$ cat config.mk
export PLATFORM = ihp-sg13g2
export DESIGN_NAME = mem_txn_sequencer_flat
export DESIGN_NICKNAME = d
export VERILOG_FILES = /design/src/rtl/mem_txn_sequencer_pkg.sv /design/src/rtl/mem_txn_sequencer_if.sv /design/src/rtl/mem_txn_sequencer_sync2.sv /design/src/rtl/mem_txn_sequencer.sv /design/src/flat_wrapper.sv
export SDC_FILE = /design/constraint.sdc
export NUM_CORES = 1
export LEC_CHECK = 0
export ABC_AREA = 1
export BUFFER_PORTS_ARGS = -buffer_cell sg13g2_buf_2
export CELL_PAD_IN_SITES_DETAIL_PLACEMENT = 1
export CELL_PAD_IN_SITES_GLOBAL_PLACEMENT = 1
export CORE_UTILIZATION = 49
export CTS_BUF_LIST = sg13g2_buf_16
export DETAILED_ROUTE_END_ITERATION = 7
export PLACE_DENSITY_LB_ADDON = 0.25
export RECOVER_POWER = 100
export SYNTH_ARGS = -nofsm -noshare
export SYNTH_HDL_FRONTEND = slang
export SYNTH_SLANG_ARGS = --single-unit
$ cat constraint.sdc
create_clock -name clk -period 5.65 [get_ports clk]
set_clock_uncertainty 0.05 [all_clocks]
set_input_delay 1.13 -clock clk [delete_from_list [all_inputs] [get_ports clk]]
set_output_delay 1.13 -clock clk [all_outputs]
set_load 0.005 [all_outputs]
$ cat src/rtl/mem_txn_sequencer_pkg.sv
// Shared encodings for the memory-port transaction sequencer: RW codes, run modes, FSM states.
package mem_txn_pkg;

  localparam logic [1:0] RW_IDLE = 2'b00;
  localparam logic [1:0] RW_WR   = 2'b01;
  localparam logic [1:0] RW_RD   = 2'b10;

  typedef enum logic [1:0] {
    MODE_WR    = 2'b00,
    MODE_RD    = 2'b01,
    MODE_WR_RB = 2'b10,
    MODE_RSVD  = 2'b11
  } mode_e;

  typedef enum logic [2:0] {
    S_IDLE,
    S_SETUP,
    S_WAIT_ACK,
    S_RELEASE,
    S_WAIT_NACK,
    S_NEXT,
    S_DONE
  } state_e;

endpackage

$ cat src/rtl/mem_txn_sequencer_if.sv
// Memory macro A/RW/W/R port with the four-phase Ack handshake.
interface mem_txn_sequencer_if #(
  parameter int ADDR_W = 17,
  parameter int DATA_W = 4,
  parameter int NCH    = 2
);
  logic [ADDR_W-1:0]     A;
  logic [1:0]            RW;
  logic [NCH*DATA_W-1:0] W;
  logic [NCH-1:0]        WdataAck;
  logic [NCH*DATA_W-1:0] R;
  logic [NCH-1:0]        RDataAck;
  logic                  Ack;

  modport master (output A, RW, W, RDataAck, input WdataAck, R, Ack);
  modport slave  (input A, RW, W, RDataAck, output WdataAck, R, Ack);
endinterface

$ cat src/rtl/mem_txn_sequencer_sync2.sv
// Two-flop synchroniser, cleared to zero on reset.
module sync2 #(
  parameter int W = 1
) (
  input  logic         clk,
  input  logic         rst,
  input  logic [W-1:0] d,
  output logic [W-1:0] q
);
  logic [W-1:0] meta;

  always_ff @(posedge clk) begin
    if (rst) begin
      meta <= '0;
      q    <= '0;
    end else begin
      meta <= d;
      q    <= meta;
    end
  end
endmodule

$ cat src/rtl/mem_txn_sequencer.sv
// Programmable write/read transaction sequencer over the four-phase Ack handshake,
// with automatic read-back checking and an Ack timeout.
module mem_txn_sequencer
  import mem_txn_pkg::*;
#(
  parameter int ADDR_W = 17,
  parameter int DATA_W = 4,
  parameter int NCH    = 2,
  parameter int CNT_W  = 8,
  parameter int TO_W   = 10
) (
  input  logic              clk,
  input  logic              rst,
  input  logic              start,
  input  logic [1:0]        mode,
  input  logic [ADDR_W-1:0] base,
  input  logic [ADDR_W-1:0] stride,
  input  logic [CNT_W-1:0]  count,
  input  logic [DATA_W-1:0] seed,
  mem_txn_sequencer_if.master bus,
  output logic              busy,
  output logic              done,
  output logic              timeout,
  output logic [CNT_W-1:0]  err_cnt
);

  localparam logic [TO_W-1:0]  TO_MAX  = '1;
  localparam logic [CNT_W-1:0] ERR_MAX = '1;

  state_e                        state;
  mode_e                         mode_q;
  logic                          wr_pass;
  logic [ADDR_W-1:0]             base_q, stride_q, addr_acc;
  logic [CNT_W-1:0]              count_q, idx;
  logic [DATA_W-1:0]             seed_q, dbase;
  logic [TO_W-1:0]               tcnt;
  logic                          ack_s;

  sync2 #(.W(1)) u_ack_sync (.clk(clk), .rst(rst), .d(bus.Ack), .q(ack_s));

  // Channel c pattern is dbase + c; dbase tracks seed + idx without a multiply.
  logic [NCH-1:0][DATA_W-1:0] exp_d;
  logic [NCH-1:0]             miss;
  for (genvar c = 0; c < NCH; c++) begin : g_ch
    assign exp_d[c] = dbase + DATA_W'(c);
    assign miss[c]  = bus.R[c*DATA_W +: DATA_W] != exp_d[c];
  end

  logic [CNT_W:0]   n_err;
  logic [CNT_W+1:0] err_sum;
  logic [CNT_W-1:0] err_nxt;
  always_comb begin
    n_err = '0;
    if (wr_pass) n_err[0] = ~&bus.WdataAck;
    else for (int c = 0; c < NCH; c++) n_err = n_err + (CNT_W+1)'(miss[c]);
    err_sum = (CNT_W+2)'(err_cnt) + (CNT_W+2)'(n_err);
    err_nxt = (err_sum > (CNT_W+2)'(ERR_MAX)) ? ERR_MAX : err_sum[CNT_W-1:0];
  end

  wire last = (idx == count_q - CNT_W'(1));

  always_ff @(posedge clk) begin
    if (rst) begin
      state        <= S_IDLE;
      mode_q       <= MODE_WR;
      wr_pass      <= 1'b0;
      base_q       <= '0;
      stride_q     <= '0;
      addr_acc     <= '0;
      count_q      <= '0;
      idx          <= '0;
      seed_q       <= '0;
      dbase        <= '0;
      tcnt         <= '0;
      bus.A        <= '0;
      bus.RW       <= RW_IDLE;
      bus.W        <= '0;
      bus.RDataAck <= '0;
      busy         <= 1'b0;
      done         <= 1'b0;
      timeout      <= 1'b0;
      err_cnt      <= '0;
    end else begin
      case (state)
        S_IDLE: if (start) begin
          mode_q   <= (mode == MODE_RSVD) ? MODE_WR : mode_e'(mode);
          wr_pass  <= (mode != MODE_RD);
          base_q   <= base;
          stride_q <= stride;
          count_q  <= count;
          seed_q   <= seed;
          addr_acc <= base;
          dbase    <= seed;
          idx      <= '0;
          busy     <= 1'b1;
          done     <= 1'b0;
          timeout  <= 1'b0;
          err_cnt  <= '0;
          state    <= (count == '0) ? S_DONE : S_SETUP;
        end
        S_SETUP: begin
          bus.A  <= addr_acc;
          bus.RW <= wr_pass ? RW_WR : RW_RD;
          bus.W  <= wr_pass ? exp_d : '0;
          tcnt   <= '0;
          state  <= S_WAIT_ACK;
        end
        S_WAIT_ACK: begin
          // Timeout wins over an Ack seen in the same cycle.
          if (tcnt == TO_MAX) begin
            bus.A        <= '0;
            bus.RW       <= RW_IDLE;
            bus.W        <= '0;
            bus.RDataAck <= '0;
            timeout      <= 1'b1;
            state        <= S_DONE;
          end else if (ack_s) begin
            err_cnt <= err_nxt;
            if (!wr_pass) bus.RDataAck <= '1;
            // Idle the request here so it is visible one cycle after capture.
            bus.A  <= '0;
            bus.RW <= RW_IDLE;
            bus.W  <= '0;
            state  <= S_RELEASE;
          end else begin
            tcnt <= tcnt + TO_W'(1);
          end
        end
        S_RELEASE: begin
          bus.A  <= '0;
          bus.RW <= RW_IDLE;
          bus.W  <= '0;
          tcnt   <= '0;
          state  <= S_WAIT_NACK;
        end
        S_WAIT_NACK: begin
          if (tcnt == TO_MAX) begin
            bus.RDataAck <= '0;
            timeout      <= 1'b1;
            state        <= S_DONE;
          end else if (!ack_s) begin
            bus.RDataAck <= '0;
            state        <= S_NEXT;
          end else begin
            tcnt <= tcnt + TO_W'(1);
          end
        end
        S_NEXT: begin
          if (last) begin
            if (mode_q == MODE_WR_RB && wr_pass) begin
              wr_pass  <= 1'b0;
              idx      <= '0;
              addr_acc <= base_q;
              dbase    <= seed_q;
              state    <= S_SETUP;
            end else begin
              state <= S_DONE;
            end
          end else begin
            idx      <= idx + CNT_W'(1);
            addr_acc <= addr_acc + stride_q;
            dbase    <= dbase + DATA_W'(1);
            state    <= S_SETUP;
          end
        end
        S_DONE: begin
          busy  <= 1'b0;
          done  <= 1'b1;
          state <= S_IDLE;
        end
        default: state <= S_IDLE;
      endcase
    end
  end

endmodule
$ cat src/flat_wrapper.sv
// flat-port wrapper written by rule: the top's interface ports become plain ports
module mem_txn_sequencer_flat import mem_txn_pkg::*;
#(
  parameter int ADDR_W = 17,
  parameter int DATA_W = 4,
  parameter int NCH    = 2,
  parameter int CNT_W  = 8,
  parameter int TO_W   = 10
)
  (clk, rst, start, mode, base, stride, count, seed, busy, done, timeout, err_cnt, bus_A, bus_RW, bus_W, bus_RDataAck, bus_WdataAck, bus_R, bus_Ack);
  mem_txn_sequencer_if #(.ADDR_W(ADDR_W), .DATA_W(DATA_W), .NCH(NCH)) bus_i ();
  input  logic clk;
  input  logic rst;
  input  logic start;
  input  logic [1:0] mode;
  input  logic [ADDR_W-1:0] base;
  input  logic [ADDR_W-1:0] stride;
  input  logic [CNT_W-1:0] count;
  input  logic [DATA_W-1:0] seed;
  output logic busy;
  output logic done;
  output logic timeout;
  output logic [CNT_W-1:0] err_cnt;
  output wire logic [$bits(bus_i.A)-1:0] bus_A;
  output wire logic [$bits(bus_i.RW)-1:0] bus_RW;
  output wire logic [$bits(bus_i.W)-1:0] bus_W;
  output wire logic [$bits(bus_i.RDataAck)-1:0] bus_RDataAck;
  input wire logic [$bits(bus_i.WdataAck)-1:0] bus_WdataAck;
  input wire logic [$bits(bus_i.R)-1:0] bus_R;
  input wire logic [$bits(bus_i.Ack)-1:0] bus_Ack;
  assign bus_A = bus_i.A;
  assign bus_RW = bus_i.RW;
  assign bus_W = bus_i.W;
  assign bus_RDataAck = bus_i.RDataAck;
  assign bus_i.WdataAck = bus_WdataAck;
  assign bus_i.R = bus_R;
  assign bus_i.Ack = bus_Ack;
  mem_txn_sequencer #(.ADDR_W(ADDR_W), .DATA_W(DATA_W), .NCH(NCH), .CNT_W(CNT_W), .TO_W(TO_W)) u_core (.clk(clk), .rst(rst), .start(start), .mode(mode), .base(base), .stride(stride), .count(count), .seed(seed), .bus(bus_i), .busy(busy), .done(done), .timeout(timeout), .err_cnt(err_cnt));
endmodule
==> impl_metrics.csv, run 1 <==
group,metric,value,unit
outcome,outcome,"complete, but fails checks",
outcome,violations,"fanout limit",
clock_network,cts-resized-gates,0,
yosys,yosys.area_share.simple,18.7,%
cells_and_area,fin_nets,1273,
die,n_tap_cell,0,
clock_network,cts_buffers,49,
worst_setup_path,worstPathArrival,3140,ps
worst_setup_path,required,5740,ps
clock_network,htree_levels,5,
clock_network,post-cts-setup-buffer-count,0,
die,die_w,199,µm
yosys,synthMuxAreaShare,0,%
drt,num_vias,6906,
yosys,synth.distinct_cells,32,
sta,period_share,53.9,%
yosys,synth_comb_area_leader,"compound AO/OA/AOI/OAI gates",
cells_and_area,final_cell_area,17100,µm²
clock_network,cts-root-buf,"buf_16",
pwr,ir_drop,10500,µV
yosys,syn_inst,919,
cells_and_area,final_util,64.4,%
die,io_pins,102,
drt,wirelength,31500,µm
clock_network,hold_buffers,0,
yosys,netlist_area,13200,µm²
sta,rsz0062_at_grt,"no",
cells_and_area,fin_cells,1213,
drt,dr.pass1.iters,4,
drt,wire_per_inst,25.9,µm
sta,fmax,328,MHz
worst_setup_path,crit_fanout,8,
pwr,p_leak,562,nW
drt,drt_iter0_drc,347,
die,die_h,199,µm
cells_and_area,fill_cells,1850,
placement,hpwl,23000,µm
worst_setup_path,crit_path_end_kind,"flop",
sta,drv_fanout,1,
clock_network,clkTransAtPathRegs,20,ps
sta,hold_viol_final,0,
grt,antenna_found_initial,0,
die,initial_utilization,49.7,%
clock_network,cts.path.max_buffers,3,
yosys,ys_seq_area_share,49.0,%
cells_and_area,drive_gt1_share,9.89,%
drt,drcViolationCount,0,
cells_and_area,antenna_cells,0,
cells_and_area,final_common_cell,"a21oi_1",
sta,fin_setup_tns,0,ps
cells_and_area,area_growth,29.6,%
worst_setup_path,startpoint_type,"flop",
drt,route.detailed.vias_per_inst,5.69,
sta,worst_pin_slew,657,ps
flow_run,drv_cap,0,
placement,dp_cells,1160,
clock_network,insertion_delay,290,ps
die,num_rows,43,
clock_network,cts_sinks,132,
yosys,synth-seq-cells,132,
drt,antenna_left,0,
placement,port_buffers,101,
cells_and_area,layout_common_cells,"a21oi_1, dfrbpq_1, tiehi",
sta,final.min_clock_period,3050,ps
placement,placed_area,15000,µm²
placement,globalplace.congestion,0.506,
yosys,avgSynthCellArea,14.4,µm²
grt,grt_overflow,0,
pwr,powerDensity,257,nW/µm²
clock_network,cts_tree,"built",
grt,grt.total_usage,10.7,%
worst_hold_path,hold_class,"reg2reg",
yosys,synth_compound_area_share,19.1,%
sta,setup_viol_count_final,0,
die,die_area,39700,µm²
worst_setup_path,worstSetupPathType,"reg2reg",
grt,grt_pass1_vias,7262,
yosys,synth.yosys.warnings,1,
sta,maxSlewHeadroom,73.8,%
grt,grt_pass1_wl,49200,µm
sta,finalMaxSlewViolations,0,
yosys,synthXorXnorAreaFrac,4.29,%
die,coreArea,26600,µm²
grt,grt_max_degree,17,
power breakdown:
| part | internal (mW) | switching [mW] |
|---|---|---|
| Clock | 1.26 | 0.424 |
| Combinational | 0.329 | 0.676 |
| Sequential | 1.60 | 0.120 |
| Total | 3.19 | 1.22 |
synthesized netlist by cell type (all sizes together):
cell	count	area, µm²
nand4	3	32.7
buf	47	448
or2	1	9.07
tiehi	1	7.26
nand3	28	254
and3	1	12.7
xnor2	22	319
nand3b	3	38.1
nor3	27	252
dfrbpq	132	6470
nand2	126	954
nor2	95	708
nand2b	6	54.4
o21ai	89	807
nor2b	8	87.1
a21oi	151	1380
inv	128	728
and2	1	9.07
a221oi	10	145
a22oi	18	195
nor4	5	54.4
xor2	17	247
worst paths after layout:
kind                                from  slack [ps]                  end  cells after the start
hold / removal    u_core.u_ack_sync.meta         210  u_core.u_ack_sync.q                      1
hold reg to reg   u_core.u_ack_sync.meta         210  u_core.u_ack_sync.q                      1
setup / recovery          u_core.tcnt[1]        2600   u_core.addr_acc[7]                     26
setup reg to reg          u_core.tcnt[1]        2600   u_core.addr_acc[7]                     26
registers in the layout, summed over array words and instances, names as in the netlist:
| name | count |
|---|---|
| u_core.idx | 8 |
| u_core.stride_q | 17 |
| u_core.count_q | 8 |
| u_core.mode_q | 2 |
| u_core.wr_pass | 1 |
| u_core.bus.RW | 2 |
| u_core.bus.RDataAck | 1 |
| u_core.addr_acc | 17 |
| u_core.dbase | 4 |
| u_core.busy | 1 |
| u_core.base_q | 17 |
| u_core.timeout | 1 |
| u_core.state | 3 |
| u_core.u_ack_sync.q | 1 |
| u_core.done | 1 |
| u_core.err_cnt | 8 |
| u_core.seed_q | 4 |
| u_core.bus.W | 8 |
| u_core.bus.A | 17 |
| u_core.tcnt | 10 |
| u_core.u_ack_sync.meta | 1 |
worst max-delay path, cell delays in order, from the launching register on:
cell	delay, ps
dfrbpq_1	190
nand2_1	100
nor2_1	120
inv_1	70
nor2b_1	150
nand2_2	80
inv_1	50
nand2_1	60
inv_1	50
nand2_1	70
inv_1	50
nand2_1	80
inv_1	60
nand2_1	80
inv_1	70
nand2_1	170
a21oi_1	110
o21ai_1	80
nor2_1	180
nor2b_2	70
nand2_1	120
inv_1	180
buf_1	200
buf_1	200
nor2_1	80
a21oi_1	60
a21oi_1	100
metrics by stage:
stage	power [mW]	hold WS, ps	setup WS [ps]
floorplan	2.43	196	3110
global placement	2.68	199	2830
detailed placement	2.73	203	2710
CTS	4.45	209	2880
global route	4.61	218	2270
finish	4.41	207	2600
area by class of cell:
cell class / instances / area, µm² / share of cell area (%)
clock buffer: 49 / 2220 / 13.0
clock inverter: 4 / 21.8 / 0.127
inverter: 128 / 704 / 4.11
multi-input combinational: 611 / 5500 / 32.1
sequential: 132 / 6470 / 37.8
tie: 132 / 958 / 5.59
timing repair buffer: 157 / 1250 / 7.29
cell families after synthesis:
logic type | after synthesis
DFF | 132
other | 1
and+or+nand+nor | 304
xor gates and xnor gates | 39
buffers and inverters | 175
AOI/OAI and AO/OA | 268
metal layers:
layer | global-route usage, % | vias up | routed length [µm]
Metal4 | 0.112 | 3 | 1040
Metal1 | - | 3589 | -
Metal5 | 0 | - | 34
Metal3 | 15.0 | 162 | 12100
Metal2 | 29.4 | 3152 | 18300
(Power assumes the default switching activity.)
==> inputs of run 2 (changes only) <==
--- a/config.mk
+++ b/config.mk
@@ -5,11 +5,11 @@
 export SDC_FILE = /design/constraint.sdc
 export NUM_CORES = 1
 export LEC_CHECK = 0
-export ABC_AREA = 1
+export ABC_AREA = 0
 export BUFFER_PORTS_ARGS = -buffer_cell sg13g2_buf_2
 export CELL_PAD_IN_SITES_DETAIL_PLACEMENT = 1
 export CELL_PAD_IN_SITES_GLOBAL_PLACEMENT = 1
-export CORE_UTILIZATION = 49
+export CORE_UTILIZATION = 42
 export CTS_BUF_LIST = sg13g2_buf_16
 export DETAILED_ROUTE_END_ITERATION = 7
 export PLACE_DENSITY_LB_ADDON = 0.25
==> constraint.sdc (replaced) <==
create_clock -name clk -period 2.6 [get_ports clk]
set_clock_uncertainty 0.05 [all_clocks]
set_input_delay 0.52 -clock clk [delete_from_list [all_inputs] [get_ports clk]]
set_output_delay 0.52 -clock clk [all_outputs]
set_load 0.005 [all_outputs]
==> run 2 against run 1 <==
  * The flow still finishes with violations (fanout limit)
  * Largest power group is now clock
  * Critical path type unchanged
  * Combinational power grew 45%
  * Cell count grew 2.2%
  * Critical endpoint is now u_core.bus.A[1]
  * Register-to-register slack lost 2200 ps
==> impl_metrics.csv, run 2 <==
group,metric,value,unit
pwr,power.total,8.47,mW
grt,grt_util_metal2,24.2,%
clock_network,cts-root-buf,"buf_16",
grt,gr-usage-metal4,0,%
worst_setup_path,path_delay_family,"compound AO/OA/AOI/OAI gates",
clock_network,cts.path.max_buffers,3,
sta,final.min_clock_period,2160,ps
grt,antenna_found_initial,0,
clock_network,cts_tree,"built",
clock_network,hold_buffers,0,
clock_network,post-cts-setup-buffer-count,0,
clock_network,cts_buffers,49,
yosys,avgSynthCellArea,14.6,µm²
cells_and_area,regArea,6470,µm²
yosys,yosysTopAreaCell,"dfrbpq_1",
worst_setup_path,path_cells,"and3_1 > and4_1 > and2_1 > nand2_1 > a21oi_1 > o21ai_1 > buf_1 > buf_1 > nand2_1 > a21oi_1",
yosys,netlist_area,14200,µm²
drt,num_vias,7319,
outcome,violations,"fanout limit",
die,die_w,219,µm
drt,antenna_left,0,
grt,use_metal3,14.5,%
yosys,syn_inst,974,
cells_and_area,multi_input_area,6860,µm²
sta,maxSlewHeadroom,78.6,%
sta,hold_viol_final,0,
drt,drt_iter0_drc,299,
cells_and_area,drive_gt1_share,8.95,%
grt,grt_overflow,0,
cells_and_area,final_common_cell,"nand2_1",
placement,pre_cts_slack,409,ps
sta,fmax,463,MHz
worst_setup_path,slowest_delay,450,ps
worst_setup_path,worstPathArrival,2260,ps
yosys,synth_common_cells,"nand2_1, dfrbpq_1, a21oi_1",
placement,port_buffers,101,
drt,wirelength,33300,µm
grt,grt_pass1_wl,53000,µm
die,coreArea,33300,µm²
sta,setup_viol_count_final,0,
placement,hpwl,25600,µm
pwr,powerDensity,469,nW/µm²
grt,grt_max_degree,17,
clock_network,clkTransAtPathRegs,20,ps
clock_network,insertion_delay,290,ps
yosys,synth_top_flop_cell,"dfrbpq_1",
sta,rsz0062_at_grt,"no",
worst_setup_path,crit_buf_inv,2,
sta,finalWorstSetupSlack,440,ps
placement,globalplace.congestion,0.492,
pwr,p_leak,933,nW
cells_and_area,layout_common_cells,"nand2_1, dfrbpq_1, tiehi",
pwr,ir_drop,7050,µV
cells_and_area,fill_cells,2301,
sta,worst_pin_slew,537,ps
grt,grt_pass1_vias,7900,
clock_network,cts_sinks,132,
clock_network,cts-resized-gates,0,
sta,drv_fanout,1,
drt,route.detailed.vias_per_inst,5.90,
worst_setup_path,required,2700,ps
sta,fin_setup_tns,0,ps
drt,dr.pass1.iters,4,
placement,dp_cells,1187,
grt,busiest_layer,"Metal2",
worst_setup_path,crit_fanout,8,
worst_setup_path,worst_path_max_delay_cell,"o21ai_1",
drt,drcViolationCount,0,
cells_and_area,area_growth,27.0,%
die,n_tap_cell,0,
yosys,yosysMostFrequentCell,"nand2_1",
die,die_h,219,µm
die,num_rows,48,
yosys,synth_top_cells_by_area,"dfrbpq_1, a21oi_1, nand2_1",
sta,period_share,83.1,%
yosys,synth.yosys.warnings,1,
worst_setup_path,worstSetupPathType,"reg2reg",
clock_network,htree_levels,5,
worst_setup_path,startpoint_type,"flop",
yosys,synth_top_cell_area_share,45.5,%
cells_and_area,fin_nets,1300,
outcome,outcome,"complete, but fails checks",
drt,wire_per_inst,26.9,µm
sta,finalMaxSlewViolations,0,
flow_run,drv_cap,0,
yosys,ys_seq_area_share,45.5,%
yosys,synth.distinct_cells,33,
worst_setup_path,crit_path_end_kind,"flop",
cells_and_area,antenna_cells,0,
worst_hold_path,hold_class,"reg2reg",
cells_and_area,fin_cells,1240,
yosys,synth-seq-cells,132,
die,initial_utilization,42.7,%
grt,grt.total_usage,9.42,%
die,die_area,47900,µm²
die,io_pins,102,
==> run 2: final timing paths <==
check / from / to / slack [ps] / depth (start not counted)
setup / recovery: u_core.tcnt[0] / u_core.bus.A[1] / 440 / 10
hold / removal: u_core.u_ack_sync.meta / u_core.u_ack_sync.q / 210 / 1
setup reg to reg: u_core.tcnt[0] / u_core.bus.A[1] / 440 / 10
hold reg to reg: u_core.u_ack_sync.meta / u_core.u_ack_sync.q / 210 / 1
==> run 2: logic make-up after synthesis <==
| kind of cell | Yosys count | share of synthesized area [%] |
|---|---|---|
| xor+xnor | 43 | 4.39 |
| mux | 8 | 1.03 |
| flops | 132 | 45.5 |
| compound gates | 253 | 17.8 |
| other cells | 1 | 0.0511 |
| buf+inv | 119 | 6.11 |
| simple gates | 418 | 25.1 |
==> run 2: metal layers <==
layer / wire length [µm] / part of all wire, %
Metal2: 18000 / 54
Metal3: 14300 / 43
Metal4: 1090 / 3.3
Metal5: 0 / 0
==> run 2: worst reg2reg max path, stage delays in order, from the launching register on <==
cell,delay [ps]
dfrbpq_1,240
and3_1,140
and4_1,150
and2_1,110
nand2_1,100
a21oi_1,130
o21ai_1,450
buf_1,280
buf_1,210
nand2_1,90
a21oi_1,80
==> run 2: through the flow <==
| step | hold slack, ps | utilization, % | area (µm²) |
|---|---|---|---|
| global placement | 213 | 47.8 | 15900 |
| finish | 215 | 54.2 | 18000 |
| detailed placement | 211 | 47.8 | 15900 |
| global route | 229 | 54.2 | 18000 |
| floorplan | 196 | - | 15200 |
| CTS | 219 | 54.5 | 18100 |
==> run 2: report_power, final <==
part,internal [mW],switching (mW)
clock,2.73,0.926
sequential,3.15,0.211
combinational,0.528,0.927
==> run 2: layout make-up <==
| cell class | count | area share, % |
|---|---|---|
| inverter | 26 | 0.784 |
| clock inverter | 4 | 0.121 |
| multi-input combinational | 722 | 38.0 |
| tie | 132 | 5.31 |
| timing repair buffer | 175 | 7.63 |
| clock buffer | 49 | 12.3 |
| sequential | 132 | 35.8 |
==> inputs of run 3 (changes only) <==
==> constraint.sdc (replaced) <==
create_clock -name clk -period 1.85 [get_ports clk]
set_clock_uncertainty 0.05 [all_clocks]
set_input_delay 0.37 -clock clk [delete_from_list [all_inputs] [get_ports clk]]
set_output_delay 0.37 -clock clk [all_outputs]
set_load 0.005 [all_outputs]
==> run 3 against run 2 <==
  * The flow still finishes with violations (fanout limit)
  * Count of clock-buffer cells in the layout did not move
  * Worst setup slack got worse by 380 ps
  * Combinational power rose by 60%
  * Register-to-register slack got worse by 380 ps
  * Core utilization rose by 1.9 points
==> impl_metrics.csv, run 3 (synthesis results as in run 2) <==
group,metric,value,unit
drt,dr.pass1.iters,5,
cells_and_area,layout_common_cells,"nand2_1, buf_1, tiehi",
cells_and_area,fill_cells,2263,
worst_setup_path,worstSetupPathType,"reg2reg",
worst_hold_path,hold_class,"in2reg",
pwr,power.switching,2.99,mW
pwr,ir_drop,9820,µV
cells_and_area,area_growth,31.5,%
die,die_h,219,µm
clock_network,insertion_delay,290,ps
drt,wire_per_inst,27.1,µm
sta,drv_fanout,1,
clock_network,cts_buffers,49,
cells_and_area,multi_input_area,6930,µm²
pwr,powerDensity,650,nW/µm²
placement,hpwl,26400,µm
sta,finalMaxSlewViolations,0,
worst_setup_path,crit_fanout,4,
sta,setup_viol_count_final,0,
sta,worst_pin_slew,401,ps
die,num_rows,48,
pwr,comb_power_share,19.2,%
die,die_area,47900,µm²
sta,finalWorstSetupSlack,63.2,ps
die,coreArea,33300,µm²
die,initial_utilization,42.7,%
clock_network,cts-root-buf,"buf_16",
drt,wirelength,35100,µm
drt,num_vias,7616,
pwr,switching_share,24.6,%
clock_network,cts_tree,"built",
drt,drt_iter0_drc,362,
pwr,internal-power,9.16,mW
sta,maxSlewHeadroom,84.0,%
clock_network,clkTransAtPathRegs,20,ps
sta,hold_viol_final,0,
pwr,p_leak,902,nW
clock_network,cts_sinks,132,
sta,period_share,96.6,%
placement,globalplace.congestion,0.494,
sta,fin_setup_tns,0,ps
die,die_w,219,µm
pwr,clkPwrFrac,42.3,%
worst_setup_path,startpoint_type,"flop",
cells_and_area,drive_gt1_share,11.8,%
worst_setup_path,crit_path_end_kind,"flop",
outcome,violations,"fanout limit",
worst_setup_path,required,1950,ps
placement,port_buffers,101,
cells_and_area,fin_nets,1357,
worst_setup_path,rrSetupSlack,60,ps
clock_network,cts.path.max_buffers,3,
grt,grt_max_degree,17,
cells_and_area,final_common_cell,"nand2_1",
pwr,seqPwrFrac,38.5,%
drt,antenna_left,0,
die,n_tap_cell,0,
worst_setup_path,worstPathArrival,1880,ps
grt,grt_pass1_vias,8023,
cells_and_area,antenna_cells,0,
grt,antenna_found_initial,0,
placement,pre_cts_slack,-49.0,ps
drt,drcViolationCount,0,
grt,grt_pass1_wl,54600,µm
die,io_pins,102,
cells_and_area,regArea,6480,µm²
grt,grt.total_usage,9.77,%
drt,route.detailed.vias_per_inst,5.87,
grt,grt_overflow,0,
clock_network,htree_levels,5,
sta,final.min_clock_period,1790,ps
flow_run,drv_cap,0,
sta,fmax,560,MHz
sta,rsz0062_at_grt,"yes",
outcome,outcome,"complete, but fails checks",
[run 3: routing by layer]
metal	global-route usage, %	routed length [µm]
Metal2	25.6	19600
Metal3	14.6	14500
Metal4	0.0828	916
Metal5	0	0
[run 3: final cells by class]
cell class | count | share of cell area [%]
clock buffers | 49 | 11.9
repair buffers | 232 | 10.3
clock inverters | 4 | 0.117
tie cells | 132 | 5.13
flip-flops and latches | 132 | 34.7
inverters | 26 | 0.758
multi-input cells | 722 | 37.1
[run 3: repair_timing]
item | 4_1_cts | 5_1_grt
pin swaps | 1 | 21
endpoints found under the setup margin | 3 | 54
gates resized for setup | 1 | 30
hold buffers | 0 | 0
setup buffers | 2 | 13
[run 3: power by group through the flow]
stage	logic, mW	clock network [mW]	registers [mW]
6_report	2.33	5.14	4.68
3_5_place_dp	2.22	0	4.70
2_1_floorplan	1.58	0	4.56
5_1_grt	2.59	5.32	4.73
3_3_place_gp	2.18	0	4.69
4_1_cts	2.26	5.17	4.68
[run 3: worst paths after layout]
kind	start	to	depth (start not counted)
setup / recovery	u_core.addr_acc[2]	u_core.addr_acc[12]	10
hold / removal	bus_Ack	u_core.u_ack_sync.meta	2
setup reg to reg	u_core.addr_acc[2]	u_core.addr_acc[12]	10
hold reg to reg	u_core.u_ack_sync.meta	u_core.u_ack_sync.q	1
[run 3: stage by stage]
stage          hold slack [ps]  cells  util [%]  cell area, µm²  total power, mW
2_1_floorplan              196   1105         -           15200             6.14
3_3_place_gp               214   1230      48.9           16300             6.87
3_5_place_dp               217   1230      48.9           16300             6.93
4_1_cts                    151   1285      55.7           18500             12.1
5_1_grt                    150   1297      56.1           18700             12.6
6_report                   184   1297      56.1           18700             12.1
[run 3: critical path, stage by stage (launching register included)]
cell      delay (ps)
dfrbpq_2         190
or2_1            120
a221oi_1         140
buf_2            140
a21oi_2           80
nor4_2           190
o21ai_1          130
o21ai_1          200
a21oi_1          100
or4_1            200
a221oi_1         120
